File: src/rtl/telemetry_check_pkg.sv
// Shared types and helpers for the telemetry multi-channel checker.
// Holds channel FSM states, packet field offsets and saturating math.
package telemetry_check_pkg;

  localparam int PKT_W  = 88;
  localparam int CLS_HI = 84;
  localparam int CLS_LO = 80;

  typedef enum logic [1:0] {
    ST_UNSYNC = 2'd0,
    ST_ARMING = 2'd1,
    ST_ON     = 2'd2
  } ch_state_e;

  function automatic logic [31:0] sat_inc(
    input logic [31:0] v,
    input logic        en
  );
    return (en && v != 32'hFFFF_FFFF) ? v + 32'd1 : v;
  endfunction

endpackage

File: src/rtl/telemetry_ch_tracker.sv
// Per-channel sequence tracker: FSM, expected count, idle and streak.
// Drop classification is built when TELEMETRY_MULTI_CHECK_DROP_EN is defined.
module telemetry_ch_tracker
  import telemetry_check_pkg::*;
#(
  parameter int          G_CNT_W       = 10,
  parameter logic [19:0] G_MATCH_CNT   = 20'h4ffff,
  parameter logic [15:0] G_TIMEOUT_CNT = 16'hffff,
  parameter int          G_MAX_GAP     = 4
) (
  input  logic               clk,
  input  logic               rst_n,
  input  logic               i_pkt,
  input  logic [G_CNT_W-1:0] i_cnt,
  output logic               o_mis,
  output logic               o_drop,
  output logic               o_okay_led,
  output logic               o_link_okay
);

  ch_state_e          r_state;
  logic [G_CNT_W-1:0] r_exp;
  logic [15:0]        r_idle;
  logic [19:0]        r_mcnt;
  logic               r_led;
  logic               r_link;
  logic               w_cmp;
  logic               w_match;

  assign w_cmp       = i_pkt && (r_state != ST_UNSYNC);
  assign w_match     = w_cmp && (i_cnt == r_exp);
  assign o_mis       = w_cmp && (i_cnt != r_exp);
  assign o_okay_led  = r_led;
  assign o_link_okay = r_link;

`ifdef TELEMETRY_MULTI_CHECK_DROP_EN
  logic [G_CNT_W-1:0] w_gap;
  assign w_gap  = i_cnt - r_exp;
  assign o_drop = o_mis && (32'(w_gap) <= G_MAX_GAP);
`else
  logic w_unused_gap;
  assign w_unused_gap = ^32'(G_MAX_GAP);
  assign o_drop       = 1'b0;
`endif

  always_ff @(posedge clk or negedge rst_n) begin
    if (!rst_n) begin
      r_state <= ST_UNSYNC;
      r_exp   <= '0;
      r_idle  <= '0;
      r_mcnt  <= '0;
      r_led   <= 1'b0;
      r_link  <= 1'b0;
    end else if (i_pkt) begin
      r_idle <= '0;
      r_exp  <= G_CNT_W'(i_cnt + 1'b1);
      unique case (r_state)
        ST_UNSYNC: begin
          r_state <= ST_ARMING;
          r_mcnt  <= '0;
        end
        ST_ARMING: begin
          r_link <= w_match;
          if (!w_match) begin
            r_mcnt <= '0;
          end else if (r_mcnt == G_MATCH_CNT) begin
            r_state <= ST_ON;
            r_led   <= 1'b1;
          end else begin
            r_mcnt <= r_mcnt + 20'd1;
          end
        end
        ST_ON: begin
          r_link <= w_match;
          if (!w_match) begin
            r_state <= ST_ARMING;
            r_mcnt  <= '0;
            r_led   <= 1'b0;
          end
        end
        default: begin
          r_state <= ST_UNSYNC;
          r_led   <= 1'b0;
          r_link  <= 1'b0;
        end
      endcase
    end else begin
      if (r_idle != G_TIMEOUT_CNT)
        r_idle <= r_idle + 16'd1;
      // a packet in the same cycle takes the branch above instead
      if (r_idle == G_TIMEOUT_CNT && r_state != ST_UNSYNC) begin
        r_state <= ST_UNSYNC;
        r_mcnt  <= '0;
        r_led   <= 1'b0;
        r_link  <= 1'b0;
      end
    end
  end

endmodule

File: src/rtl/telemetry_multi_check.sv
// Multi-channel telemetry sequence checker with saturating statistics.
// Optional drop counter: define TELEMETRY_MULTI_CHECK_DROP_EN.
module telemetry_multi_check
  import telemetry_check_pkg::*;
#(
  parameter int          G_NUM_CH      = 2,
  parameter logic [3:0]  G_CLASS_BASE  = 4'hD,
  parameter int          G_CNT_W       = 10,
  parameter logic [19:0] G_MATCH_CNT   = 20'h4ffff,
  parameter logic [15:0] G_TIMEOUT_CNT = 16'hffff,
  parameter int          G_MAX_GAP     = 4
) (
  input  logic                clk_256M,
  input  logic                rst_n,
  input  logic [PKT_W-1:0]    packet_data,
  input  logic                packet_valid,
  input  logic                reset_counters,
  input  logic [2:0]          ch_sel,
  output logic [31:0]         total_packets,
  output logic [31:0]         checked_packets,
  output logic [31:0]         mismatch_packets,
  output logic [31:0]         ch_mismatch,
  output logic [31:0]         drop_packets,
  output logic [G_NUM_CH-1:0] ch_okay_led,
  output logic [G_NUM_CH-1:0] ch_link_okay,
  output logic                okay_led
);

  logic [1:0]          r_rst_sync;
  logic                w_rst_n;
  logic [3:0]          w_idx;
  logic [G_NUM_CH-1:0] w_hit;
  logic [G_NUM_CH-1:0] w_mis;
  logic [G_NUM_CH-1:0] w_drop;
  logic                w_chk;
  logic                w_any_mis;
  logic                w_unused;

  logic [31:0] r_total;
  logic [31:0] r_checked;
  logic [31:0] r_mis;
  logic [31:0] r_ch_mux;
  logic [31:0] r_ch_cnt [G_NUM_CH];
  logic [31:0] w_ch_nxt [G_NUM_CH];
  logic [31:0] w_sel_nxt;

  // reset asserts immediately, releases after two clock edges
  always_ff @(posedge clk_256M or negedge rst_n) begin
    if (!rst_n) r_rst_sync <= '0;
    else        r_rst_sync <= {r_rst_sync[0], 1'b1};
  end
  assign w_rst_n = r_rst_sync[1];

  assign w_idx = packet_data[CLS_HI-1:CLS_LO] - G_CLASS_BASE;

  always_comb begin
    w_hit = '0;
    for (int c = 0; c < G_NUM_CH; c++)
      w_hit[c] = packet_valid && (w_idx == 4'(c));
  end

  assign w_chk     = |w_hit;
  assign w_any_mis = |w_mis;

  for (genvar c = 0; c < G_NUM_CH; c++) begin : g_ch
    telemetry_ch_tracker #(
      .G_CNT_W      (G_CNT_W),
      .G_MATCH_CNT  (G_MATCH_CNT),
      .G_TIMEOUT_CNT(G_TIMEOUT_CNT),
      .G_MAX_GAP    (G_MAX_GAP)
    ) u_trk (
      .clk        (clk_256M),
      .rst_n      (w_rst_n),
      .i_pkt      (w_hit[c]),
      .i_cnt      (packet_data[G_CNT_W-1:0]),
      .o_mis      (w_mis[c]),
      .o_drop     (w_drop[c]),
      .o_okay_led (ch_okay_led[c]),
      .o_link_okay(ch_link_okay[c])
    );
  end

  assign okay_led = &ch_okay_led;

  // mux the next value so a new packet is visible in one cycle
  always_comb begin
    w_sel_nxt = '0;
    for (int c = 0; c < G_NUM_CH; c++) begin
      w_ch_nxt[c] = reset_counters ? '0 : sat_inc(r_ch_cnt[c], w_mis[c]);
      if (ch_sel == 3'(c))
        w_sel_nxt = w_ch_nxt[c];
    end
  end

  always_ff @(posedge clk_256M or negedge w_rst_n) begin
    if (!w_rst_n) begin
      r_total   <= '0;
      r_checked <= '0;
      r_mis     <= '0;
      r_ch_mux  <= '0;
      for (int c = 0; c < G_NUM_CH; c++)
        r_ch_cnt[c] <= '0;
    end else begin
      r_ch_mux <= w_sel_nxt;
      for (int c = 0; c < G_NUM_CH; c++)
        r_ch_cnt[c] <= w_ch_nxt[c];
      if (reset_counters) begin
        r_total   <= '0;
        r_checked <= '0;
        r_mis     <= '0;
      end else begin
        r_total   <= sat_inc(r_total, packet_valid);
        r_checked <= sat_inc(r_checked, w_chk);
        r_mis     <= sat_inc(r_mis, w_any_mis);
      end
    end
  end

  assign total_packets    = r_total;
  assign checked_packets  = r_checked;
  assign mismatch_packets = r_mis;
  assign ch_mismatch      = r_ch_mux;

`ifdef TELEMETRY_MULTI_CHECK_DROP_EN
  logic [31:0] r_drop;

  always_ff @(posedge clk_256M or negedge w_rst_n) begin
    if (!w_rst_n)            r_drop <= '0;
    else if (reset_counters) r_drop <= '0;
    else                     r_drop <= sat_inc(r_drop, |w_drop);
  end

  assign drop_packets = r_drop;
  assign w_unused = ^{packet_data[PKT_W-1:CLS_HI],
                      packet_data[CLS_LO-1:G_CNT_W]};
`else
  assign drop_packets = '0;
  assign w_unused = ^{packet_data[PKT_W-1:CLS_HI],
                      packet_data[CLS_LO-1:G_CNT_W], w_drop};
`endif

endmodule

File: config.mk
export PLATFORM = ihp-sg13g2
export DESIGN_NAME = telemetry_multi_check
export DESIGN_NICKNAME = d
export VERILOG_FILES = /design/src/rtl/telemetry_check_pkg.sv /design/src/rtl/telemetry_ch_tracker.sv /design/src/rtl/telemetry_multi_check.sv
export SDC_FILE = /design/constraint.sdc
export NUM_CORES = 1
export LEC_CHECK = 0
export ABC_AREA = 0
export BUFFER_PORTS_ARGS = -buffer_cell sg13g2_buf_2
export CAP_MARGIN = 5
export CORE_MARGIN = 35
export CORE_UTILIZATION = 45
export DETAILED_ROUTE_END_ITERATION = 6
export GPL_ROUTABILITY_DRIVEN = 1
export HOLD_SLACK_MARGIN = 0.08
export PLACE_DENSITY = 0.7
export SYNTH_ARGS = -nofsm -noshare
export SYNTH_HDL_FRONTEND = slang
export SYNTH_SLANG_ARGS = --single-unit
File: constraint.sdc
create_clock -name clk_256M -period 5.1 [get_ports clk_256M]
set_clock_uncertainty 0.2 [all_clocks]
set_input_delay 0.51 -clock clk_256M [delete_from_list [all_inputs] [get_ports clk_256M]]
set_output_delay 0.51 -clock clk_256M [all_outputs]
set_load 0.02 [all_outputs]
==> results of run 1 <==
[synth_stat cells, types with 35 or more instances]
| master | count |
|---|---|
| and2_1 | 38 |
| a21oi_1 | 59 |
| nor4_1 | 35 |
| buf_1 | 104 |
| nor2_1 | 221 |
| nand4_1 | 76 |
| xnor2_1 | 95 |
| dfrbpq_1 | 294 |
| o21ai_1 | 118 |
| nand2_1 | 109 |
| nand2b_1 | 49 |
| xor2_1 | 92 |
| inv_1 | 44 |
| nor3_1 | 42 |
| and4_1 | 35 |
| nand3_1 | 74 |
[cell families (layout without fill, tap and decap cells)]
group,count (synthesis),in the layout,synth area share [%]
AOI/OAI and AO/OA,206,206,7.089
xor gates and xnor gates,187,187,9.721
buffers and inverters,192,369,5.432
DFF,294,294,51.58
muxes,17,17,1.105
other,2,33,0.05199
and+or+nand+nor,762,762,25.02
[metal layers]
layer   up-vias  share of wire (%)
Metal1     6212                  -
Metal2     5426                 53
Metal3      166                 46
Metal4        0                1.4
Metal5        -                  0
[power breakdown]
group          switching (mW)  total (mW)  internal, mW
Sequential             0.0544        3.31          3.26
Combinational           0.124       0.215        0.0912
Clock                   0.669        1.94          1.27
[path summary, 6_finish.rpt]
| kind | cells after the start | end |
|---|---|---|
| worst max-delay path | 9 | mismatch_packets[22] |
| worst min-delay path | 2 | g_ch[0].u_trk.r_exp[1] |
| worst max register to register | 9 | mismatch_packets[18] |
| worst min register to register | 2 | g_ch[0].u_trk.r_exp[1] |
| max in group asynchronous | 6 | total_packets[6] |
| min in group asynchronous | 0 | ch_mismatch[4] |
[final cells by class]
cell class	instances	area share, %
clock inverters	1	0.02327
tie cells	33	0.7679
inverters	44	0.7679
clock buffers	49	6.498
multi-input cells	1172	38.44
repair buffers	275	7.319
flip-flops and latches	294	46.19
[per-stage QoR]
step / area, sq um / util (%) / total power, mW / hold WS, ns / worst slack, ns
2_1_floorplan: 28150 / - / 3.513 / -0.01643 / 2.040
3_3_place_gp: 29140 / 47.70 / 3.540 / -0.01389 / 2.048
3_5_place_dp: 29140 / 47.70 / 3.551 / -0.01141 / 1.970
4_1_cts: 31190 / 51.05 / 5.487 / 0.09166 / 2.287
5_1_grt: 31190 / 51.05 / 5.604 / 0.1045 / 2.041
6_report: 31190 / 51.05 / 5.466 / 0.08917 / 2.351
[flip-flops by register name, indices dropped and copies added, names as in the netlist]
register                flops
checked_packets            32
g_ch.u_trk.o_link_okay      2
mismatch_packets           32
g_ch.u_trk.r_exp           20
g_ch.u_trk.r_mcnt          40
g_ch.u_trk.r_state          4
g_ch.u_trk.o_okay_led       2
r_ch_cnt                   64
ch_mismatch                32
r_rst_sync                  2
g_ch.u_trk.r_idle          32
total_packets              32
[critical path: stages]
cell,delay (ns)
buf_2,0.08
nand3_1,0.42
nor3_1,0.43
a22oi_1,0.40
buf_1,0.20
buf_1,0.17
nor4_1,0.27
nand3b_1,0.15
a21oi_1,0.09
[repair_timing]
action	4_1_cts	5_1_grt
endpoints found under the hold margin	1	0
hold buffers	1	0
setup endpoints to repair	0	0
==> metrics.txt, run 1 <==
period utilization a little over half; CTS tree built; cell area after synthesis approximately 28000 sq um; most frequent cells in the layout dfrbpq_1, nor2_1, buf_2; Reg2Reg Launch Point g_ch[1].u_trk.r_exp[3]; area growth from synthesis to layout 11.70%; GR peak layer Metal2; fraction of layout cells with a size suffix above 1 11.94%; Detailed Place HPWL roughly 42 mm; Max Root-Sink Buffers 3; Worst Setup Start Kind input pin; vias in the first global route roughly 12000; Synth cell types 36; Fin Setup TNS 0 ns; worst-margin pin slew roughly 0.5 ns; TritonCTS Sinks between 200 and 300; vias between 10000 and 15000; multi-input logic area 11990 sq um; Area contributors post-synth dfrbpq_1, nor2_1, xnor2_1, xor2_1, o21ai_1; Cell Count, Final, Fillers Out 1868; CTS root buf buf_8; Port-buffer cells between 150 and 200; crit path capture type flop; # DRC 0; Req. time, crit path around 5 ns; worst skew pair latency approximately 0.31 ns; Die Ht between 300 and 400 um; TritonRoute pass-1 iters 4; commonest non-fill, non-tap cell in the layout dfrbpq_1; # resized after CTS 0; Routed Metal2 length roughly 29 mm; Routed Metal4 length about 740 um; Starting Density 45.71%; final count of negative-setup-slack endpoints 0; Die W about 320 um; MaxCap Viol Count 0; Worst Path Arrival 2.73 ns; GP Congestion between 0.5 and 0.6; RSZ-0062 raised after global routing no; Rel. slew slack between 80% and 90%; Fillers approximately 3400; Routed WL about 54 mm; Synth Area per Inst between 15 and 20 sq um; largest net degree at the start of global routing 9; initial DRC count about 570; ANT nets after route 0; post-layout minimum cycle time about 2.7 ns; WL Metal3 between 20 and 25 mm; post-synthesis sequential area ratio between 50% and 60%; max-fanout violation count 0; n_diodes 0; Hold Path Class reg -> reg; Seq cells post-synth just under 300; antenna violations before repair 0; PwrDens between 150 and 200 nW/um^2; top cell type's share of synthesized area 51.58%; row count 65; P_leak approximately 2000 nW; synth warn 1; reg2reg setup slack 2.59 ns; CTS buffer count 46; tap cells 0; Synth area leader dfrbpq_1; gr ovfl total 0; total die area 101800 sq um; peak supply drop between 4 and 5 mV; first-pass GRT wire length roughly 83 mm; Hold Startpoint g_ch[0].u_trk.r_exp[1]; post-CTS setup buffer count 0; IO Pins 260; dpl cells around 1800; Core Area ~61000 sq um; Max FO, Critical Path 8; WS Path Type in -> reg; Syn Inst Count approximately 1700; fin. max-slew vios 0; crit path from packet_valid; register cell area after layout ~14000 sq um; ys flop type dfrbpq_1; NumNets Final between 1500 and 2000; Total GRT Usage ~6.7%; CTS H-Tree Depth 3; Final Hold Viols 0; outcome completed; Via density between 6 and 7; GRT Metal2 Usage 16.09%; grt Metal4 use 0.06982%; clock transition at the registers of the reported paths 0.03 ns; Metal3 usage 11.09%; WL/cell ~29 um; highest clock rate 363.8 MHz
Note: power is estimated with default switching activity, not from simulation.
==> inputs of run 2 (changes only) <==
Settings changed: ABC_AREA 0 to 1, PLACE_DENSITY 0.7 to 0.68.
Clock period 5.1 ns to 2.9 ns, I/O delays scaled along.
==> run 2 against run 1 <==
Net effect: synthesized area grew 0.55%; sequential power grew 79%; via count grew 16%; final cell count grew 27%; design area grew 9.9%; synthesized cell count grew 16%; critical endpoint is now checked_packets[28]; largest cell class unchanged.
==> metrics.txt, run 2 <==
most frequent cells in the layout inv_1, dfrbpq_1, buf_1; reg2reg end checked_packets[28]; post-layout minimum cycle time a little under 3 ns; Hold Crit Endpoint g_ch[1].u_trk.r_mcnt[2]; top cells by count, synth dfrbpq_1, inv_1, nand2_1; Hold Path Class reg -> reg; tap cells 0; reg2reg setup slack between 0.002 and 0.0025 ns; vias 13690; antenna violations before repair 0; top cell type's share of synthesized area about half; Die W about 320 um; GP Congestion around 0.52; highest clock rate roughly 350 MHz; Routed Metal2 length 32.87 mm; Fillers about 3300; max-fanout violation count 0; ANT nets after route 0; Worst Path Arrival approximately 2.9 ns; Core Area 61330 sq um; Detailed Place HPWL about 46 mm; WL Metal3 24.85 mm; gr ovfl total 0; area growth from synthesis to layout 22.08%; Worst Setup Start Kind flop; top layer in use Metal4; Bufs and invs on worst path 2; Req. time, crit path 2.89 ns; PwrDens 291.1 nW/um^2; Synth cell types 32; Rel. slew slack a little over four fifths; CP max stage delay 0.20 ns; P_leak 1894 nW; peak supply drop between 4 and 5 mV; crit path capture type flop; RSZ-0062 raised after global routing yes; Largest delay share family, worst path simple AND/OR/NAND/NOR gates; Max FO, Critical Path 7; period utilization around 100%; outcome completed; ys flop type dfrbpq_1; initial DRC count 580; worst skew pair latency 0.31 ns; # DRC 0; Synth area leader dfrbpq_1; CTS tree built; IO Pins 260; fraction of layout cells with a size suffix above 1 19.55%; clock transition at the registers of the reported paths 0.03 ns; Top Registers r_ch_cnt (64), g_ch.u_trk.r_mcnt (40); Final Hold Viols 0; R2R cell count 19; worst slack, placed -0.1932 ns; synth warn 1; commonest non-fill, non-tap cell in the layout inv_1; CTS buffer count 46; Crit-path slowest cell nand4_1; multi-input logic area approximately 11000 sq um; Fin Setup TNS 0 ns; Port-buffer cells 153; crit-path cells nand2_2 -> nor3_2 -> nand4_1 -> nor3_2 -> nand4_1 -> nor3_2 -> nand4_1 -> nor3_2 -> nand4_1 -> nor3_2 -> nand4_1 -> nor3_2 -> nand4_1 -> nand2_2 -> buf_1 -> nand2_2 -> buf_8 -> nand2_2 -> nand2_1; Routed Metal4 length 2.013 mm; Total GRT Usage around 7.3%; Die Ht around 320 um; TritonCTS Sinks between 200 and 300; largest net degree at the start of global routing 9; fin. max-slew vios 0; max FFs per register 64; cell area after synthesis 28070 sq um; Reg2Reg Launch Point checked_packets[0]; Syn Inst Count roughly 1900; CTS root buf buf_8; Hold Startpoint g_ch[1].u_trk.r_mcnt[2]; Routed WL roughly 60 mm; dpl cell area 30570 sq um; Area contributors post-synth dfrbpq_1, nand2_1, nor2_1, inv_1, nor3_1; Biggest register r_ch_cnt; Max Root-Sink Buffers 3; NumNets Final approximately 2500; total die area slightly above 100000 sq um; Starting Density 45.78%; Non-Filler Cell Area, Final ~34000 sq um; final count of negative-setup-slack endpoints 0; vias in the first global route 13550; Synth Area per Inst between 10 and 15 sq um; row count 65; WL/cell 25.11 um; post-synthesis sequential area ratio 51.30%; n_diodes 0; Hold Path Cell Cnt 2; MaxCap Viol Count 0; worst-margin pin slew between 0.4 and 0.5 ns; setup slack after layout roughly 0.0024 ns; CTS H-Tree Depth 3; register cell area after layout around 14000 sq um; final core utilization about 56%; TritonRoute pass-1 iters 5; Via density approximately 5.8; Seq cells post-synth around 290; WS Path Type reg -> reg; first-pass GRT wire length ~90 mm
## run 2: cell types whose count changed after synthesis, moves of 35 or more
cell      previous run  this run
nand4_1             76        38
o21ai_1            118        82
xor2_1              92         9
nand3_1             74       120
and4_1              35         0
nand2b_1            49        10
nand2_1            109       269
inv_1               44       294
xnor2_1             95        41
nor3_1              42       132
nand2_2              0        49
## run 2: cell families (layout without fill, tap and decap cells)
group	Yosys count	count (layout)	synth area share (%)
xor+xnor	50	50	2.585
simple gates	969	969	29.15
compound gates	207	207	7.231
other cells	2	33	0.05170
mux	3	3	0.1939
flops	294	294	51.30
buf+inv	406	823	9.488
## run 2: per-layer routing
metal   vias to the layer above  GRT usage (%)
Metal4                        0         0.1848
Metal5                        -              0
Metal2                     6140          18.38
Metal1                     7213              -
Metal3                      341          11.18
## run 2: worst max path at each step
stage	start	endpoint	cells past startpoint
6_report	checked_packets[0]	checked_packets[28]	19
4_1_cts	total_packets[0]	total_packets[1]	19
3_3_place_gp	total_packets[1]	total_packets[1]	18
2_1_floorplan	r_rst_sync[1]	ch_mismatch[0]	0
3_5_place_dp	total_packets[1]	total_packets[12]	18
5_1_grt	mismatch_packets[0]	mismatch_packets[8]	20
## run 2: repair_timing
action | 4_1_cts | 5_1_grt
endpoints found under the setup margin | 61 | 161
hold buffers | 16 | 0
hold endpoints to repair | 30 | 0
pin swaps | 12 | 63
resized for setup | 26 | 168
setup buffers | 21 | 41
## run 2: through the flow
step,total power [mW],hold WS [ns],cells
6_report,9.978,0.09313,2379
5_1_grt,10.25,0.08852,2379
4_1_cts,9.966,0.08417,2343
3_5_place_dp,6.518,-0.01586,2256
3_3_place_gp,6.493,-0.01475,2256
2_1_floorplan,6.404,-0.01643,1962
## run 2: cell type report
class,count,area share [%]
sequential,294,42.10
tie,33,0.6988
multi-input combinational,1229,33.46
timing repair buffer,472,12.96
clock inverter,1,0.02118
clock buffer,49,5.913
inverter,301,4.844
## run 2: worst register-to-register path: stages, from the launching register on
cell and delay [ns]:
dfrbpq_2 0.19, nand2_2 0.06, nor3_2 0.11, nand4_1 0.17
nor3_2 0.13, nand4_1 0.17, nor3_2 0.14, nand4_1 0.20
nor3_2 0.15, nand4_1 0.17, nor3_2 0.14, nand4_1 0.17
nor3_2 0.14, nand4_1 0.16, nand2_2 0.11, buf_1 0.11
nand2_2 0.09, buf_8 0.11, nand2_2 0.03, nand2_1 0.04
## run 2: power by group
part | internal, mW | total [mW] | switching, mW
registers | 5.84 | 5.93 | 0.0861
logic | 0.258 | 0.623 | 0.364
clock network | 2.23 | 3.43 | 1.20
==> inputs of run 3 (changes only) <==
Settings changed: CTS_CLUSTER_DIAMETER set to 150, SYNTH_HIERARCHICAL set to 1.
==> run 3 against run 2 <==
Net effect: the flow now finishes with violations (negative setup slack); register-to-register slack worse by 0.08 ns; final cell count up 0.97%; synthesized area up 0.94%; fmax is 2.7% lower; global-route usage fell by 0.26 points; critical path depth rose by 9; sequential share of layout area shrank 0.24 points; synthesized cell count increased by 0.88%; utilization grew 0.075 points; hold slack worse by 0.0019 ns.
==> metrics.txt, run 3 <==
Non-Filler Cell Area, Final roughly 34000 sq um; Req. time, crit path 2.88 ns; Core Area 61560 sq um; Hold Path Class reg -> reg; Die Ht approximately 320 um; clock transition at the registers of the reported paths roughly 0.030 ns; Synth Area per Inst about 15 sq um; NumNets Final roughly 2500; crit path capture type flop; ANT nets after route 0; commonest non-fill, non-tap cell in the layout dfrbpq_1; MaxCap Viol Count 0; outcome complete, but fails checks; first-pass GRT wire length approximately 88 mm; initial DRC count 664; Fin Setup TNS -0.2854 ns; Max Root-Sink Buffers 3; dpl cell area ~30000 sq um; Total GRT Usage 6.999%; IO Pins 260; WL Metal3 25.50 mm; Die W between 300 and 400 um; Starting Density between 40% and 50%; Worst Path Arrival between 2 and 3 ns; Via density about 5.8; reg2reg end total_packets[16]; synth warn 5; Crit-path slowest cell dfrbpq_1; worst skew pair latency between 0.3 and 0.4 ns; WL/cell around 24 um; period utilization 102.7%; fin. max-slew vios 0; row count 65; critical path depth 28; vias in the first global route approximately 14000; GP Congestion 0.5355; gr ovfl total 0; Port-buffer cells 153; reg2reg setup slack -0.08 ns; Final Hold Viols 0; Syn Inst Count 1948; TritonCTS Sinks 294; PwrDens between 200 and 300 nW/um^2; Rel. slew slack between 70% and 80%; # DRC 0; Top Registers r_ch_cnt (64), g_ch.u_trk/r_mcnt (40); largest net degree at the start of global routing 9; P_leak roughly 1900 nW; Biggest register r_ch_cnt; Max FO, Critical Path 4; highest clock rate roughly 340 MHz; tap cells 0; Routed Metal4 length 1.647 mm; CP max stage delay around 0.19 ns; Detailed Place HPWL between 40 and 50 mm; max FFs per register between 60 and 70; max-fanout violation count 0; total die area 103000 sq um; post-layout minimum cycle time between 2 and 3 ns; Largest delay share family, worst path buffers and inverters; peak supply drop ~6.7 mV; Fillers roughly 3400; TritonRoute pass-1 iters 5; CTS tree built; CP Capture Point total_packets[16]; Routed Metal2 length 31.12 mm; area growth from synthesis to layout 21.58%; n_diodes 0; vias between 10000 and 15000; R2R cell count 28; WS Path Type reg -> reg; CTS H-Tree Depth 3; Routed WL approximately 60 mm; crit path from total_packets[0]; CTS root buf buf_8; Reg2Reg Launch Point total_packets[0]; fraction of layout cells with a size suffix above 1 16.99%; most numerous cell on the critical path buf_1; CTS buffer count 46; most frequent cells in the layout dfrbpq_1, inv_1, buf_1; failing checks negative setup slack; antenna violations before repair 0; worst-margin pin slew ~0.57 ns; cell area after synthesis roughly 28000 sq um; final count of negative-setup-slack endpoints 17; setup slack after layout -0.07923 ns; RSZ-0062 raised after global routing yes; Worst Setup Start Kind flop; Bufs and invs on worst path 18
## run 3: power breakdown
part	switching, mW	internal [mW]
combinational	0.281	0.176
clock	1.19	2.23
sequential	0.0665	5.71
## run 3: layout make-up
type	count	area, sq um	area share (%)
flip-flops and latches	294	14420	41.86
multi-input cells	1259	11650	33.82
repair buffers	479	4503	13.07
clock buffers	49	2027	5.883
inverters	287	1602	4.650
tie cells	33	239.5	0.6952
clock inverters	1	7.258	0.02107
## run 3: per-stage QoR
step / cells / setup slack [ns] / power (mW) / hold WS [ns] / util (%)
after global placement: 2278 / -0.08271 / 6.232 / -0.01465 / 50.14
after floorplan: 1979 / -0.1603 / 6.154 / -0.01643 / -
after CTS: 2335 / 0.01675 / 9.668 / 0.08027 / 53.61
final: 2402 / -0.07923 / 9.657 / 0.09121 / 55.96
after detailed placement: 2278 / -0.1339 / 6.250 / -0.01278 / 50.14
after global routing: 2402 / -0.3028 / 9.914 / 0.09391 / 55.96
## run 3: worst min path at each step
stage          slack (ns)              startpoint  cells after the start                endpoint
6_report             0.09  g_ch[1].u_trk/r_exp[1]                      2  g_ch[1].u_trk/r_exp[1]
5_1_grt              0.09          packet_data[0]                      4  g_ch[1].u_trk/r_exp[1]
4_1_cts              0.08          packet_data[0]                      4  g_ch[1].u_trk/r_exp[1]
3_5_place_dp        -0.01           r_rst_sync[0]                      0           r_rst_sync[1]
3_3_place_gp        -0.01           r_rst_sync[0]                      0           r_rst_sync[1]
2_1_floorplan       -0.02           r_rst_sync[0]                      0           r_rst_sync[1]
## run 3: per-layer routing
metal   GRT usage (%)  share of wire (%)  up-vias
Metal1              -                  -     7354
Metal2          16.97                 53     6286
Metal3          11.48                 44      283
Metal4        0.05719                2.8        7
Metal5              0              0.043        -
## run 3: timing repair
item / CTS / global route
pin swaps: 3 / 45
cloned: 0 / 0
resized for setup: 1 / 162
setup buffers: 2 / 77
hold endpoints to repair: 9 / 0
hold buffers: 5 / 0
setup endpoints to repair: 2 / 109
## run 3: worst min-delay path, stage by stage (launching register included)
cell and delay (ns):
dfrbpq_1 0.18, nand2_1 0.04, o21ai_1 0.04
